===== src/rtl/mac_pkg.sv =====
// Shared constants and saturation helpers for the paired-operand MAC.
package mac_pkg;

  localparam int unsigned OvfWrap      = 0;
  localparam int unsigned OvfSaturate  = 1;
  localparam int unsigned SignUnsigned = 0;
  localparam int unsigned SignTwos     = 1;
  localparam int unsigned MaxAccW      = 64;

  // Results are MaxAccW wide; callers keep the low acc_w bits.
  function automatic logic [MaxAccW-1:0] sat_max(int unsigned acc_w, bit is_signed);
    logic [MaxAccW-1:0] one;
    one = MaxAccW'(1);
    return (one << (is_signed ? acc_w - 1 : acc_w)) - one;
  endfunction

  function automatic logic [MaxAccW-1:0] sat_min(int unsigned acc_w, bit is_signed);
    logic [MaxAccW-1:0] one;
    one = MaxAccW'(1);
    return is_signed ? (one << (acc_w - 1)) : '0;
  endfunction

endpackage


===== src/rtl/mac_pair_acc_if.sv =====
// Operand streams, clear control and accumulator outputs of mac_pair_acc.
interface mac_pair_acc_if #(
  parameter int unsigned A_W   = 4,
  parameter int unsigned B_W   = 4,
  parameter int unsigned ACC_W = 11,
  parameter int unsigned CNT_W = 8
);
  logic [A_W-1:0]   in_a;
  logic             in_valid_a;
  logic             in_ready_a;
  logic [B_W-1:0]   in_b;
  logic             in_valid_b;
  logic             in_ready_b;
  logic             clear;
  logic [ACC_W-1:0] mac_out;
  logic             out_valid;
  logic             acc_ovf;
  logic [CNT_W-1:0] prod_cnt;

  modport slave (
    input  in_a, in_valid_a, in_b, in_valid_b, clear,
    output in_ready_a, in_ready_b, mac_out, out_valid, acc_ovf, prod_cnt
  );

  modport master (
    output in_a, in_valid_a, in_b, in_valid_b, clear,
    input  in_ready_a, in_ready_b, mac_out, out_valid, acc_ovf, prod_cnt
  );
endinterface


===== src/rtl/mac_operand_fifo.sv =====
// Small synchronous operand FIFO with registered ready/empty; ready is low during reset.
module mac_operand_fifo #(
  parameter int unsigned WIDTH = 4,
  parameter int unsigned DEPTH = 2
) (
  input  logic             clk_i,
  input  logic             rst_ni,
  input  logic             push_i,
  input  logic [WIDTH-1:0] wdata_i,
  output logic             ready_o,
  input  logic             pop_i,
  output logic [WIDTH-1:0] rdata_o,
  output logic             empty_o
);
  localparam int unsigned PtrW = $clog2(DEPTH);
  localparam logic [PtrW:0] FullCnt = (PtrW + 1)'(DEPTH);

  logic [WIDTH-1:0] mem_q [DEPTH];
  logic [PtrW-1:0]  wr_ptr_q, wr_ptr_d, rd_ptr_q, rd_ptr_d;
  logic [PtrW:0]    cnt_q, cnt_d;
  logic             ready_q, ready_d, empty_q, empty_d;
  logic             push, pop;

  // Ready reflects only fullness, so a full FIFO refuses a push even while popping.
  assign push = push_i & ready_q;
  assign pop  = pop_i & ~empty_q;

  always_comb begin
    wr_ptr_d = wr_ptr_q;
    rd_ptr_d = rd_ptr_q;
    cnt_d    = cnt_q;
    if (push) begin
      wr_ptr_d = wr_ptr_q + PtrW'(1);
    end
    if (pop) begin
      rd_ptr_d = rd_ptr_q + PtrW'(1);
    end
    unique case ({push, pop})
      2'b10:   cnt_d = cnt_q + (PtrW + 1)'(1);
      2'b01:   cnt_d = cnt_q - (PtrW + 1)'(1);
      default: cnt_d = cnt_q;
    endcase
    ready_d = (cnt_d != FullCnt);
    empty_d = (cnt_d == '0);
  end

  always_ff @(posedge clk_i or negedge rst_ni) begin
    if (!rst_ni) begin
      wr_ptr_q <= '0;
      rd_ptr_q <= '0;
      cnt_q    <= '0;
      ready_q  <= 1'b0;
      empty_q  <= 1'b1;
    end else begin
      wr_ptr_q <= wr_ptr_d;
      rd_ptr_q <= rd_ptr_d;
      cnt_q    <= cnt_d;
      ready_q  <= ready_d;
      empty_q  <= empty_d;
    end
  end

  always_ff @(posedge clk_i) begin
    if (push) begin
      mem_q[wr_ptr_q] <= wdata_i;
    end
  end

  assign rdata_o = mem_q[rd_ptr_q];
  assign ready_o = ready_q;
  assign empty_o = empty_q;
endmodule


===== src/rtl/mac_pair_acc.sv =====
// Pairs A/B operands in arrival order, registers their product, then accumulates it
// with wrap or saturate overflow handling.
module mac_pair_acc
  import mac_pkg::*;
#(
  parameter int unsigned A_W      = 4,
  parameter int unsigned B_W      = 4,
  parameter int unsigned ACC_W    = 11,
  parameter int unsigned DEPTH    = 2,
  parameter int unsigned SIGNED   = SignUnsigned,
  parameter int unsigned SATURATE = OvfWrap,
  parameter int unsigned CNT_W    = 8
) (
  input logic            clk,
  input logic            reset,
  mac_pair_acc_if.slave  bus
);
  localparam int unsigned PW = A_W + B_W;
  localparam logic [MaxAccW-1:0] SatMaxW = sat_max(ACC_W, SIGNED == SignTwos);
  localparam logic [MaxAccW-1:0] SatMinW = sat_min(ACC_W, SIGNED == SignTwos);

  if (ACC_W < PW) begin : g_bad_acc_w
    $error("ACC_W must be >= A_W + B_W");
  end
  if (DEPTH < 2 || (DEPTH & (DEPTH - 1)) != 0) begin : g_bad_depth
    $error("DEPTH must be a power of two >= 2");
  end

  logic [A_W-1:0]   a_data;
  logic [B_W-1:0]   b_data;
  logic             a_empty, b_empty, pair_pop;
  logic [PW-1:0]    a_ext, b_ext, prod_full;
  logic [ACC_W-1:0] prod_q, prod_d, acc_q, acc_d;
  logic             prod_vld_q, out_valid_q, out_valid_d, ovf_q, ovf_d;
  logic [CNT_W-1:0] cnt_q, cnt_d;
  logic [ACC_W:0]   sum;
  logic             step_ovf;

  mac_operand_fifo #(.WIDTH(A_W), .DEPTH(DEPTH)) u_fifo_a (
    .clk_i   (clk),
    .rst_ni  (reset),
    .push_i  (bus.in_valid_a),
    .wdata_i (bus.in_a),
    .ready_o (bus.in_ready_a),
    .pop_i   (pair_pop),
    .rdata_o (a_data),
    .empty_o (a_empty)
  );

  mac_operand_fifo #(.WIDTH(B_W), .DEPTH(DEPTH)) u_fifo_b (
    .clk_i   (clk),
    .rst_ni  (reset),
    .push_i  (bus.in_valid_b),
    .wdata_i (bus.in_b),
    .ready_o (bus.in_ready_b),
    .pop_i   (pair_pop),
    .rdata_o (b_data),
    .empty_o (b_empty)
  );

  assign pair_pop = ~a_empty & ~b_empty;

  // Operands extended to the full product width so a PW-bit multiply is exact in both modes.
  always_comb begin
    if (SIGNED == SignTwos) begin
      a_ext  = PW'($signed(a_data));
      b_ext  = PW'($signed(b_data));
    end else begin
      a_ext  = PW'(a_data);
      b_ext  = PW'(b_data);
    end
    prod_full = a_ext * b_ext;
    prod_d    = (SIGNED == SignTwos) ? ACC_W'($signed(prod_full)) : ACC_W'(prod_full);
  end

  always_comb begin
    sum = {1'b0, acc_q} + {1'b0, prod_q};
    if (SIGNED == SignTwos) begin
      step_ovf = (acc_q[ACC_W-1] == prod_q[ACC_W-1]) && (sum[ACC_W-1] != acc_q[ACC_W-1]);
    end else begin
      step_ovf = sum[ACC_W];
    end

    acc_d       = acc_q;
    cnt_d       = cnt_q;
    ovf_d       = ovf_q;
    out_valid_d = 1'b0;
    if (bus.clear) begin
      acc_d       = prod_vld_q ? prod_q : '0;
      cnt_d       = prod_vld_q ? CNT_W'(1) : '0;
      ovf_d       = 1'b0;
      out_valid_d = prod_vld_q;
    end else if (prod_vld_q) begin
      acc_d = sum[ACC_W-1:0];
      if (step_ovf && SATURATE == OvfSaturate) begin
        // Signed overflow only happens with like signs, so acc sign picks the rail.
        acc_d = (SIGNED == SignTwos && acc_q[ACC_W-1]) ? SatMinW[ACC_W-1:0]
                                                      : SatMaxW[ACC_W-1:0];
      end
      ovf_d       = ovf_q | step_ovf;
      cnt_d       = cnt_q + CNT_W'(1);
      out_valid_d = 1'b1;
    end
  end

  always_ff @(posedge clk or negedge reset) begin
    if (!reset) begin
      prod_q      <= '0;
      prod_vld_q  <= 1'b0;
      acc_q       <= '0;
      cnt_q       <= '0;
      ovf_q       <= 1'b0;
      out_valid_q <= 1'b0;
    end else begin
      prod_q      <= prod_d;
      prod_vld_q  <= pair_pop;
      acc_q       <= acc_d;
      cnt_q       <= cnt_d;
      ovf_q       <= ovf_d;
      out_valid_q <= out_valid_d;
    end
  end

  assign bus.mac_out   = acc_q;
  assign bus.out_valid = out_valid_q;
  assign bus.acc_ovf   = ovf_q;
  assign bus.prod_cnt  = cnt_q;
endmodule


===== src/flat_wrapper.sv =====
// flat-port wrapper written by rule: the top's interface ports become plain ports
module mac_pair_acc_flat import mac_pkg::*;
#(
  parameter int unsigned A_W      = 4,
  parameter int unsigned B_W      = 4,
  parameter int unsigned ACC_W    = 11,
  parameter int unsigned DEPTH    = 2,
  parameter int unsigned SIGNED   = SignUnsigned,
  parameter int unsigned SATURATE = OvfWrap,
  parameter int unsigned CNT_W    = 8
)
  (clk, reset, bus_in_a, bus_in_valid_a, bus_in_b, bus_in_valid_b, bus_clear, bus_in_ready_a, bus_in_ready_b, bus_mac_out, bus_out_valid, bus_acc_ovf, bus_prod_cnt);
  mac_pair_acc_if #(.A_W(A_W), .B_W(B_W), .ACC_W(ACC_W), .CNT_W(CNT_W)) bus_i ();
  input logic clk;
  input logic reset;
  input wire logic [$bits(bus_i.in_a)-1:0] bus_in_a;
  input wire logic [$bits(bus_i.in_valid_a)-1:0] bus_in_valid_a;
  input wire logic [$bits(bus_i.in_b)-1:0] bus_in_b;
  input wire logic [$bits(bus_i.in_valid_b)-1:0] bus_in_valid_b;
  input wire logic [$bits(bus_i.clear)-1:0] bus_clear;
  output wire logic [$bits(bus_i.in_ready_a)-1:0] bus_in_ready_a;
  output wire logic [$bits(bus_i.in_ready_b)-1:0] bus_in_ready_b;
  output wire logic [$bits(bus_i.mac_out)-1:0] bus_mac_out;
  output wire logic [$bits(bus_i.out_valid)-1:0] bus_out_valid;
  output wire logic [$bits(bus_i.acc_ovf)-1:0] bus_acc_ovf;
  output wire logic [$bits(bus_i.prod_cnt)-1:0] bus_prod_cnt;
  assign bus_i.in_a = bus_in_a;
  assign bus_i.in_valid_a = bus_in_valid_a;
  assign bus_i.in_b = bus_in_b;
  assign bus_i.in_valid_b = bus_in_valid_b;
  assign bus_i.clear = bus_clear;
  assign bus_in_ready_a = bus_i.in_ready_a;
  assign bus_in_ready_b = bus_i.in_ready_b;
  assign bus_mac_out = bus_i.mac_out;
  assign bus_out_valid = bus_i.out_valid;
  assign bus_acc_ovf = bus_i.acc_ovf;
  assign bus_prod_cnt = bus_i.prod_cnt;
  mac_pair_acc #(.A_W(A_W), .B_W(B_W), .ACC_W(ACC_W), .DEPTH(DEPTH), .SIGNED(SIGNED), .SATURATE(SATURATE), .CNT_W(CNT_W)) u_core (.clk(clk), .reset(reset), .bus(bus_i));
endmodule

===== config.mk =====
export PLATFORM = asap7
export DESIGN_NAME = mac_pair_acc_flat
export DESIGN_NICKNAME = d
export VERILOG_FILES = /design/src/rtl/mac_pkg.sv /design/src/rtl/mac_pair_acc_if.sv /design/src/rtl/mac_operand_fifo.sv /design/src/rtl/mac_pair_acc.sv /design/src/flat_wrapper.sv
export SDC_FILE = /design/constraint.sdc
export NUM_CORES = 1
export LEC_CHECK = 0
export ABC_AREA = 1
export BUFFER_PORTS_ARGS = -buffer_cell BUFx2_ASAP7_75t_R
export CAP_MARGIN = 20
export CORE_MARGIN = 1
export CORE_UTILIZATION = 65
export CORNER = BC
export CTS_CLUSTER_DIAMETER = 50
export DETAILED_ROUTE_END_ITERATION = 10
export HOLD_SLACK_MARGIN = 12.0
export PLACE_DENSITY = 0.95
export SLEW_MARGIN = 10
export SYNTH_ARGS = -nofsm -noshare
export SYNTH_HDL_FRONTEND = slang
export SYNTH_HIERARCHICAL = 1
export SYNTH_MINIMUM_KEEP_SIZE = 0
export SYNTH_SLANG_ARGS = --single-unit

===== constraint.sdc =====
# times in ps, capacitances in fF
create_clock -name clk -period 640 [get_ports clk]
set_input_delay 192 -clock clk [delete_from_list [all_inputs] [get_ports clk]]
set_output_delay 192 -clock clk [all_outputs]
set_load 2 [all_outputs]

==> flow_metrics.py, run 1 <==
metrics = {
    "outcome": {
        "run_status": "complete, no violations",
    },
    "sta": {
        "post-route-period-util_pct": 56.3,
        "fin_crit_ps": 360,
        "worst-slew-pin-transition_ps": 139,
        "slew_violations": 0,
        "max-slew-margin-rel_pct": 56.5,
        "postLayoutSetupSlackWorst_ps": 280,
        "rsz0062_at_grt": "no",
        "timing.final.hold_violations": 0,
        "setup_viol": 0,
        "worst_hold_slack_ps": 43.1,
        "clock_skew_after_layout_ps": 3.27,
        "fmax_ghz": 2.78,
        "final.setup.tns_ps": 0,
    },
    "pwr": {
        "cellPowerDensity_nw_per_um2": 15600,
        "vdd_drop_max_mv": 3.71,
        "finalPower_uw": 941,
        "leakagePower_nw": 31.8,
    },
    "detailed_routing": {
        "detailedRoute.firstPassIterationCount": 3,
        "route.detailed.drc": 0,
        "total_routed_wirelength_um": 768,
        "routed_wire_length_per_instance_um": 1.39,
        "drt.antenna.violating_nets": 0,
        "routed-via-count": 3316,
        "number_of_vias_per_cell_after_detailed_routing": 6.02,
        "detail_route.iter0.violations": 45,
    },
    "synth": {
        "post_synth_num_cell_types": 29,
        "syn-cell-area_um2": 53.2,
        "synth.largest_area_cell": "DFFASRHQNx1",
        "synth_seq_cells": 58,
        "synthTopCellsByArea": "DFFASRHQNx1 30%, NOR2x1 9.2%, DFFHQNx1 8.8%",
        "post_synth_inst_count": 403,
        "syn-mean-instance-area_um2": 0.132,
        "yosysSeqAreaShare_pct": 38.7,
        "netlist.area_leader.share_pct": 29.9,
        "ys_warn_count": 35,
    },
    "final_layout": {
        "final_layout_size_suffix_gt1_share_pct": 24.1,
        "fin_nets": 498,
        "layout_commonest_cell": "INVx1",
        "postLayoutCoreUtil_pct": 75.2,
        "final_cell_mix": "64 x INVx1, 56 x NOR2x1, 46 x BUFx2, 43 x NAND2x1",
        "fillerInstances": 370,
        "flow.area_growth_from_synthesis_pct": 13.4,
        "n_diodes": 0,
    },
    "clocking": {
        "tritoncts_num_sinks": 58,
        "cts_tree": "done",
        "cts.reportedPaths.clkPinSlew_ps": 23,
        "ctsResizeCount": 0,
        "post-cts-setup-buffer-count": 0,
        "cts_inserted_buffers": 9,
        "cts-root-buf": "BUFx2",
        "cts.path.max_buffers": 2,
        "clkLatencyLatePin_ps": 44,
        "cts_hold_buffers": 0,
        "cts_max_level": 3,
    },
    "placement": {
        "numPortBuffers": 35,
        "gpl.final_weighted_congestion": 0.525,
        "placement.setup.worst_slack_ps": 285,
        "place.detailed.hpwl_um": 624,
    },
    "grt": {
        "grt_start_max_net_pins": 43,
        "grt_usage_pct": 8.27,
        "grt_pass1_wl_um": 1340,
        "grt_util_m4_pct": 2.20,
        "groute.layer.m2.usage_pct": 16.4,
        "grt_pass1_vias": 3295,
        "m3_usage_pct": 18.5,
        "grt-busiest-layer": "M3",
        "global_route.overflow_total": 0,
    },
    "die": {
        "dieHeight_um": 11.0,
        "floorplan.die_area_um2": 122,
        "io_pins": 36,
        "start_util_pct": 66.3,
        "die-width_um": 11.0,
        "std_cell_rows": 33,
        "floorplan.core_area_um2": 80.4,
    },
    "worst_hold_path": {
        "timing.hold.worst.class": "flip-flop to flip-flop",
    },
    "job": {
        "cap_violations": 0,
    },
    "worst_setup_path": {
        "worst-endpoint-required_ps": 670,
        "worst_setup_path_start_kind": "flip-flop",
        "largest_driver_fanout_on_the_critical_path": 9,
        "worst_ep_arrival_time_ps": 390,
        "critical_path_class": "flip-flop to flip-flop",
        "setup.worst_path.end_class": "flip-flop",
    },
}
-- cells in the mapped netlist (all sizes together) --
library cell,n
INV,73
FA,5
AND3,10
NAND2,57
MAJ,2
AOI21,18
OA21,6
NAND3,6
AND2,12
AO32,3
XNOR2,1
OAI21,22
DFFASRHQN,42
TIEHI,3
OR4,1
AO22,1
NOR2,59
XOR2,26
BUF,8
AOI22,1
DFFHQN,16
AO21,31
-- final cells by class --
cell class / instances / area (µm²) / share of cell area (%)
inverters: 73 / 3.41 / 5.65
clock inverters: 1 / 0.0875 / 0.145
multi-input cells: 261 / 28.5 / 47.2
well taps: 66 / 1.92 / 3.19
tie cells: 42 / 1.84 / 3.04
repair buffers: 35 / 2.55 / 4.23
flip-flops and latches: 58 / 20.6 / 34.1
clock buffers: 15 / 1.47 / 2.44
-- metal layers --
layer	vias to the layer above	routed length (µm)
M1	1329	-
M2	1803	274
M3	157	421
M4	27	53
M5	0	19
M6	0	0
M7	-	0
-- power breakdown --
| group | internal [mW] | leakage [nW] | switching, mW |
|---|---|---|---|
| sequential | 0.213 | 7.13 | 0.0632 |
| clock | 0.0517 | 1.15 | 0.0490 |
| combinational | 0.248 | 23.5 | 0.316 |
-- per-stage QoR --
step           cells  area, µm²
2_1_floorplan    442       54.9
3_3_place_gp     535       58.8
3_5_place_dp     535       58.8
4_1_cts          551       60.4
5_1_grt          551       60.4
6_report         551       60.4
-- state kept, by name, summed over array words and instances (netlist names), 2 cells and up --
signal / flops
u_core/bus.prod_cnt: 8
u_core/u_fifo_a/cnt_q: 2
u_core/u_fifo_b/cnt_q: 2
u_core/u_fifo_a/mem_q: 8
u_core/prod_q: 8
u_core/u_fifo_b/mem_q: 8
u_core/bus.mac_out: 11
-- cell families (layout without fill, tap and decap cells) --
| kind of cell | Yosys count | count (layout) | synth area share [%] |
|---|---|---|---|
| AND/OR/NAND/NOR | 145 | 145 | 26.7 |
| AO/OA/AOI/OAI | 82 | 82 | 16.2 |
| buffers and inverters | 81 | 124 | 7.50 |
| flip-flops | 58 | 58 | 38.7 |
| XOR/XNOR | 27 | 27 | 8.33 |
| adder cells (fa/ha/maj) | 7 | 7 | 2.41 |
| other | 3 | 42 | 0.247 |
-- worst max-delay path: stages, from the launching register on --
cell         delay (ps)
DFFASRHQNx1          68
NOR2x1               16
AO21x1               34
NAND2x2              21
NOR2x2               11
NOR2x1                9
XOR2x2               23
FAx1                 60
INVx1                24
FAx1                 24
INVx1                13
OAI21x1              10
AOI21x1              13
XOR2x1               17
-- path summary, 6_finish.rpt --
kind	from	to	slack, ps	cells after the start
max reg2reg	u_core/u_fifo_a/rd_ptr_q	u_core/prod_q[6]	280	13
min in group asynchronous	reset	u_core/bus.prod_cnt[4]	170	1
max in group asynchronous	reset	u_core/u_fifo_a/empty_o	412	1
min reg2reg	u_core/bus.acc_ovf	u_core/bus.acc_ovf	43	1
max	u_core/u_fifo_a/rd_ptr_q	u_core/prod_q[6]	280	13
min	u_core/bus.acc_ovf	u_core/bus.acc_ovf	43	1
Power figures use the tool's default switching activity.
==> inputs of run 2 (changes only) <==
- CORE_UTILIZATION: 65 -> 60
- PLACE_DENSITY: 0.95 -> 0.92
- clock period: 640 -> 340 ps (I/O delays scaled with it)
==> flow_metrics.py, run 2 (synthesis gave the netlist of run 1 again) <==
metrics = {
    "grt": {
        "grt_pass1_vias": 3344,
        "grt_start_max_net_pins": 26,
        "global_route.overflow_total": 0,
        "grt_usage_pct": 8.20,
        "grt_pass1_wl_um": 1430,
    },
    "final_layout": {
        "flow.area_growth_from_synthesis_pct": 15.8,
        "final_cell_mix": "64 x INVx1, 56 x NOR2x1, 45 x BUFx2, 43 x NAND2x1",
        "final_layout_size_suffix_gt1_share_pct": 25.8,
        "n_diodes": 0,
        "fin_nets": 509,
        "max_ffs_per_register": 11,
        "layout_commonest_cell": "INVx1",
    },
    "placement": {
        "gpl.final_weighted_congestion": 0.504,
        "place.detailed.hpwl_um": 675,
        "numPortBuffers": 35,
    },
    "clocking": {
        "cts_tree": "done",
        "cts.path.max_buffers": 2,
        "cts-root-buf": "BUFx2",
        "cts_inserted_buffers": 9,
        "cts.reportedPaths.clkPinSlew_ps": 24,
        "tritoncts_num_sinks": 58,
        "cts_max_level": 3,
        "cts_hold_buffers": 0,
        "clkLatencyLatePin_ps": 45,
    },
    "detailed_routing": {
        "routed_wire_length_per_instance_um": 1.48,
        "wl_m3_um": 465,
        "drt.antenna.violating_nets": 0,
        "detailroute.wirelength.m4_um": 45,
        "top_layer_used": "M5",
        "detailedRoute.firstPassIterationCount": 3,
        "detailed_routing_wirelength_on_m2_um": 305,
        "detail_route.iter0.violations": 64,
        "total_routed_wirelength_um": 833,
        "route.detailed.drc": 0,
        "routed-via-count": 3334,
        "number_of_vias_per_cell_after_detailed_routing": 5.91,
    },
    "sta": {
        "setup_viol": 0,
        "fin_crit_ps": 325,
        "worst_hold_slack_ps": 42.0,
        "final.setup.tns_ps": 0,
        "rsz0062_at_grt": "no",
        "max-slew-margin-rel_pct": 73.3,
        "post-route-period-util_pct": 95.5,
        "fmax_ghz": 3.08,
        "clock_skew_after_layout_ps": 3.55,
        "timing.final.hold_violations": 0,
        "worst-slew-pin-transition_ps": 85.4,
        "slew_violations": 0,
    },
    "worst_hold_path": {
        "timing.hold.worst.class": "flip-flop to flip-flop",
        "worstHoldStart": "u_core/bus.acc_ovf",
    },
    "pwr": {
        "sw_frac_of_total_pct": 44.9,
        "power.combinational.fraction_pct": 60.5,
        "cellPowerDensity_nw_per_um2": 29900,
        "clockPowerShare_pct": 11.7,
        "leakagePower_nw": 32.8,
        "vdd_drop_max_mv": 7.48,
        "total_switching_power_uw": 829,
        "share_seq_of_total_power_pct": 27.8,
        "internal-power_mw": 1.02,
    },
    "die": {
        "io_pins": 36,
        "floorplan.core_area_um2": 85.8,
        "floorplan.die_area_um2": 130,
        "dieHeight_um": 11.4,
        "start_util_pct": 62.1,
        "die-width_um": 11.4,
        "std_cell_rows": 34,
    },
    "worst_setup_path": {
        "worst_ep_arrival_time_ps": 356,
        "worst_setup_path_start_kind": "flip-flop",
        "critical_path_class": "flip-flop to flip-flop",
        "largest_driver_fanout_on_the_critical_path": 6,
        "ff2ff_setup_slack_ps": 15,
        "startpoint_of_the_worst_register_to_register_path": "u_core/u_fifo_a/rd_ptr_q",
        "worst-endpoint-required_ps": 372,
        "setup.worst_path.end_class": "flip-flop",
        "worstSetupStartpoint": "u_core/u_fifo_a/rd_ptr_q",
    },
    "job": {
        "cap_violations": 0,
    },
    "outcome": {
        "run_status": "complete, no violations",
    },
}
-- run 2: changes by cell type in the layout (fill, tap and decap cells not counted), sizes merged --
cell  previous run  this run
BUF             50        60
INV             74        75
-- run 2: power by group through the flow --
stage	combinational (mW)	sequential [mW]	clock, mW
3_3_place_gp	1.09	0.519	0
4_1_cts	1.12	0.514	0.216
6_report	1.12	0.514	0.216
5_1_grt	1.16	0.521	0.226
3_5_place_dp	1.11	0.522	0
2_1_floorplan	0.995	0.498	0
-- run 2: stage by stage --
stage | util, % | worst slack (ps) | power [mW] | area (µm²) | std cells
2_1_floorplan | - | 8.43 | 1.49 | 54.9 | 442
3_3_place_gp | 69.7 | 14.8 | 1.61 | 59.8 | 547
3_5_place_dp | 69.7 | 7.37 | 1.64 | 59.8 | 547
4_1_cts | 71.8 | 2.45 | 1.85 | 61.5 | 563
5_1_grt | 71.9 | 2.32 | 1.91 | 61.6 | 564
6_report | 71.9 | 15.3 | 1.85 | 61.6 | 564
-- run 2: critical path, cell delays in order, from the launching register on --
cell	delay, ps
DFFASRHQNx1	60
NOR2x1	14
AO21x1	26
NAND2x2	17
NOR2x2	11
NOR2x1	10
XOR2x2	27
FAx1	42
INVx1	24
FAx1	25
INVx1	14
OAI21x1	10
AOI21x1	12
XOR2x1	17
-- run 2: metal layers --
layer / global-route usage (%) / up-vias
M2: 16.6 / 1835
M3: 18.4 / 128
M6: 0 / 0
M1: - / 1349
M4: 2.40 / 22
M5: 2.15 / 0
M7: 0 / -
-- run 2: worst paths after layout --
| path | cells after the start | endpoint |
|---|---|---|
| min reg2reg | 1 | u_core/bus.acc_ovf |
| min | 1 | u_core/bus.acc_ovf |
| max | 13 | u_core/prod_q[6] |
| min in group asynchronous | 1 | u_core/bus.prod_cnt[6] |
| max reg2reg | 13 | u_core/prod_q[6] |
| max in group asynchronous | 2 | u_core/prod_q[5] |
-- run 2: cell type report --
cell class	instances	area (µm²)
multi-input combinational	261	28.5
fill	431	24.1
sequential	58	20.6
timing repair buffer	46	3.51
inverter	73	3.41
tap	68	1.98
tie	42	1.84
clock buffer	14	1.60
clock inverter	2	0.175
-- run 2: what timing repair did --
action | 4_1_cts | 5_1_grt
setup buffers | 0 | 1
setup endpoints to repair | 0 | 1
gates resized for setup | 0 | 0
==> inputs of run 3 (changes only) <==
- clock period: 340 -> 345 ps (I/O delays scaled with it)
==> flow_metrics.py, run 3 (synthesis gave the netlist of run 1 again) <==
metrics = {
    "outcome": {
        "run_status": "complete, no violations",
    },
    "grt": {
        "grt_pass1_wl_um": 1470,
        "grt_start_max_net_pins": 25,
        "grt_usage_pct": 8.31,
        "grt-busiest-layer": "M3",
        "global_route.overflow_total": 0,
        "m3_usage_pct": 18.7,
        "grt_util_m4_pct": 2.34,
        "grt_pass1_vias": 3446,
        "groute.layer.m2.usage_pct": 16.6,
    },
    "sta": {
        "slew_violations": 0,
        "setup_viol": 0,
        "worst-slew-pin-transition_ps": 84.8,
        "final.setup.tns_ps": 0,
        "clock_skew_after_layout_ps": 4.03,
        "rsz0062_at_grt": "no",
        "max-slew-margin-rel_pct": 73.5,
        "fmax_ghz": 3.02,
        "post-route-period-util_pct": 96.1,
        "timing.final.hold_violations": 0,
        "fin_crit_ps": 332,
    },
    "clocking": {
        "cts_max_level": 3,
        "cts_tree": "done",
        "cts.reportedPaths.clkPinSlew_ps": 28,
        "cts_hold_buffers": 0,
        "tritoncts_num_sinks": 58,
        "cts.path.max_buffers": 2,
        "clkLatencyLatePin_ps": 46,
        "cts_inserted_buffers": 9,
        "cts-root-buf": "BUFx2",
    },
    "final_layout": {
        "layout_commonest_cell": "INVx1",
        "flow.area_growth_from_synthesis_pct": 15.4,
        "fillerInstances": 411,
        "final_layout_size_suffix_gt1_share_pct": 26.0,
        "final_cell_mix": "64 x INVx1, 56 x NOR2x1, 44 x BUFx2, 43 x NAND2x1",
        "combined_area_of_the_multi_input_logic_cells_um2": 28.5,
        "postLayoutCoreUtil_pct": 71.6,
        "n_diodes": 0,
        "fin_nets": 510,
        "sequential_cell_area_um2": 20.6,
        "max_ffs_per_register": 11,
    },
    "die": {
        "io_pins": 36,
        "std_cell_rows": 34,
        "die-width_um": 11.4,
        "dieHeight_um": 11.4,
        "start_util_pct": 62.1,
        "floorplan.die_area_um2": 130,
        "floorplan.core_area_um2": 85.8,
    },
    "detailed_routing": {
        "number_of_vias_per_cell_after_detailed_routing": 5.98,
        "total_routed_wirelength_um": 817,
        "detail_route.iter0.violations": 79,
        "drt.antenna.violating_nets": 0,
        "route.detailed.drc": 0,
        "routed-via-count": 3376,
        "routed_wire_length_per_instance_um": 1.45,
        "detailedRoute.firstPassIterationCount": 3,
    },
    "worst_setup_path": {
        "largest_driver_fanout_on_the_critical_path": 5,
        "worst_setup_path_start_kind": "flip-flop",
        "cp_cell_sequence": "BUFx3, AO21x1, NAND2x2, NOR2x2, NOR2x1, XOR2x2, FAx1, INVx1, FAx1, INVx1, OAI21x1, AOI21x1, XOR2x1",
        "worst-endpoint-required_ps": 377,
        "worst_ep_arrival_time_ps": 364,
        "critical_path_class": "flip-flop to flip-flop",
        "worst_path_dominant_cell_family": "adder cells",
        "setup.worst_path.end_class": "flip-flop",
        "rr_worst_depth": 13,
        "cp.depth": 13,
        "worst-path-buf-inv": 3,
        "timing.critical_path.slowest_cell_delay_ps": 58,
        "critPathSlowestCell": "DFFASRHQNx1",
    },
    "pwr": {
        "vdd_drop_max_mv": 6.90,
        "leakagePower_nw": 32.3,
        "cellPowerDensity_nw_per_um2": 29000,
    },
    "placement": {
        "numPortBuffers": 35,
        "gpl.final_weighted_congestion": 0.499,
        "place.detailed.hpwl_um": 656,
    },
    "worst_hold_path": {
        "min_path_cells": 1,
        "timing.hold.worst.class": "flip-flop to flip-flop",
    },
    "job": {
        "cap_violations": 0,
    },
}
[run 3: path summary, 6_finish.rpt]
check,from,endpoint,slack (ps)
min,u_core/bus.acc_ovf,u_core/bus.acc_ovf,40
max reg2reg,u_core/u_fifo_a/rd_ptr_q,u_core/prod_q[6],13
max,u_core/u_fifo_a/rd_ptr_q,u_core/prod_q[6],13
min reg2reg,u_core/bus.acc_ovf,u_core/bus.acc_ovf,40
min in group asynchronous,reset,u_core/bus.prod_cnt[5],58
max in group asynchronous,reset,u_core/bus.mac_out[6],223
[run 3: repair_timing]
| item | 4_1_cts | 5_1_grt |
|---|---|---|
| setup buffers | 0 | 2 |
| resized for setup | 0 | 0 |
| endpoints found under the setup margin | 0 | 1 |
[run 3: area by class of cell]
| cell class | instances | area share [%] |
|---|---|---|
| flip-flops and latches | 58 | 33.5 |
| repair buffers | 47 | 5.86 |
| tie cells | 42 | 2.99 |
| clock buffers | 9 | 1.07 |
| clock inverters | 7 | 1.38 |
| well taps | 68 | 3.23 |
| inverters | 73 | 5.55 |
| multi-input cells | 261 | 46.4 |
[run 3: power by group]
group	leakage, nW	switching, mW	internal [mW]
clock network	0.877	0.113	0.0496
registers	7.13	0.111	0.394
logic	24.3	0.607	0.506
[run 3: worst reg2reg max path: stages (launching register included)]
cell	delay, ps
DFFASRHQNx1	58
BUFx3	22
AO21x1	25
NAND2x2	18
NOR2x2	13
NOR2x1	9
XOR2x2	22
FAx1	56
INVx1	21
FAx1	21
INVx1	14
OAI21x1	10
AOI21x1	12
XOR2x1	16
[run 3: routing by layer]
layer | vias up | wire length, µm
M6 | 0 | 0
M4 | 22 | 53
M7 | - | 0
M3 | 130 | 462
M5 | 0 | 19
M1 | 1354 | -
M2 | 1870 | 281
[run 3: stage by stage]
step / hold WS (ps) / setup WS, ps / instance area (µm²) / power (mW) / instances
2_1_floorplan: 38.3 / 13.4 / 54.9 / 1.47 / 442
3_3_place_gp: 39.6 / 13.1 / 59.8 / 1.59 / 547
3_5_place_dp: 39.7 / 5.34 / 59.8 / 1.61 / 547
4_1_cts: 39.8 / 0.307 / 61.3 / 1.77 / 563
5_1_grt: 41.1 / 0.653 / 61.4 / 1.85 / 565
6_report: 39.6 / 13.4 / 61.4 / 1.78 / 565
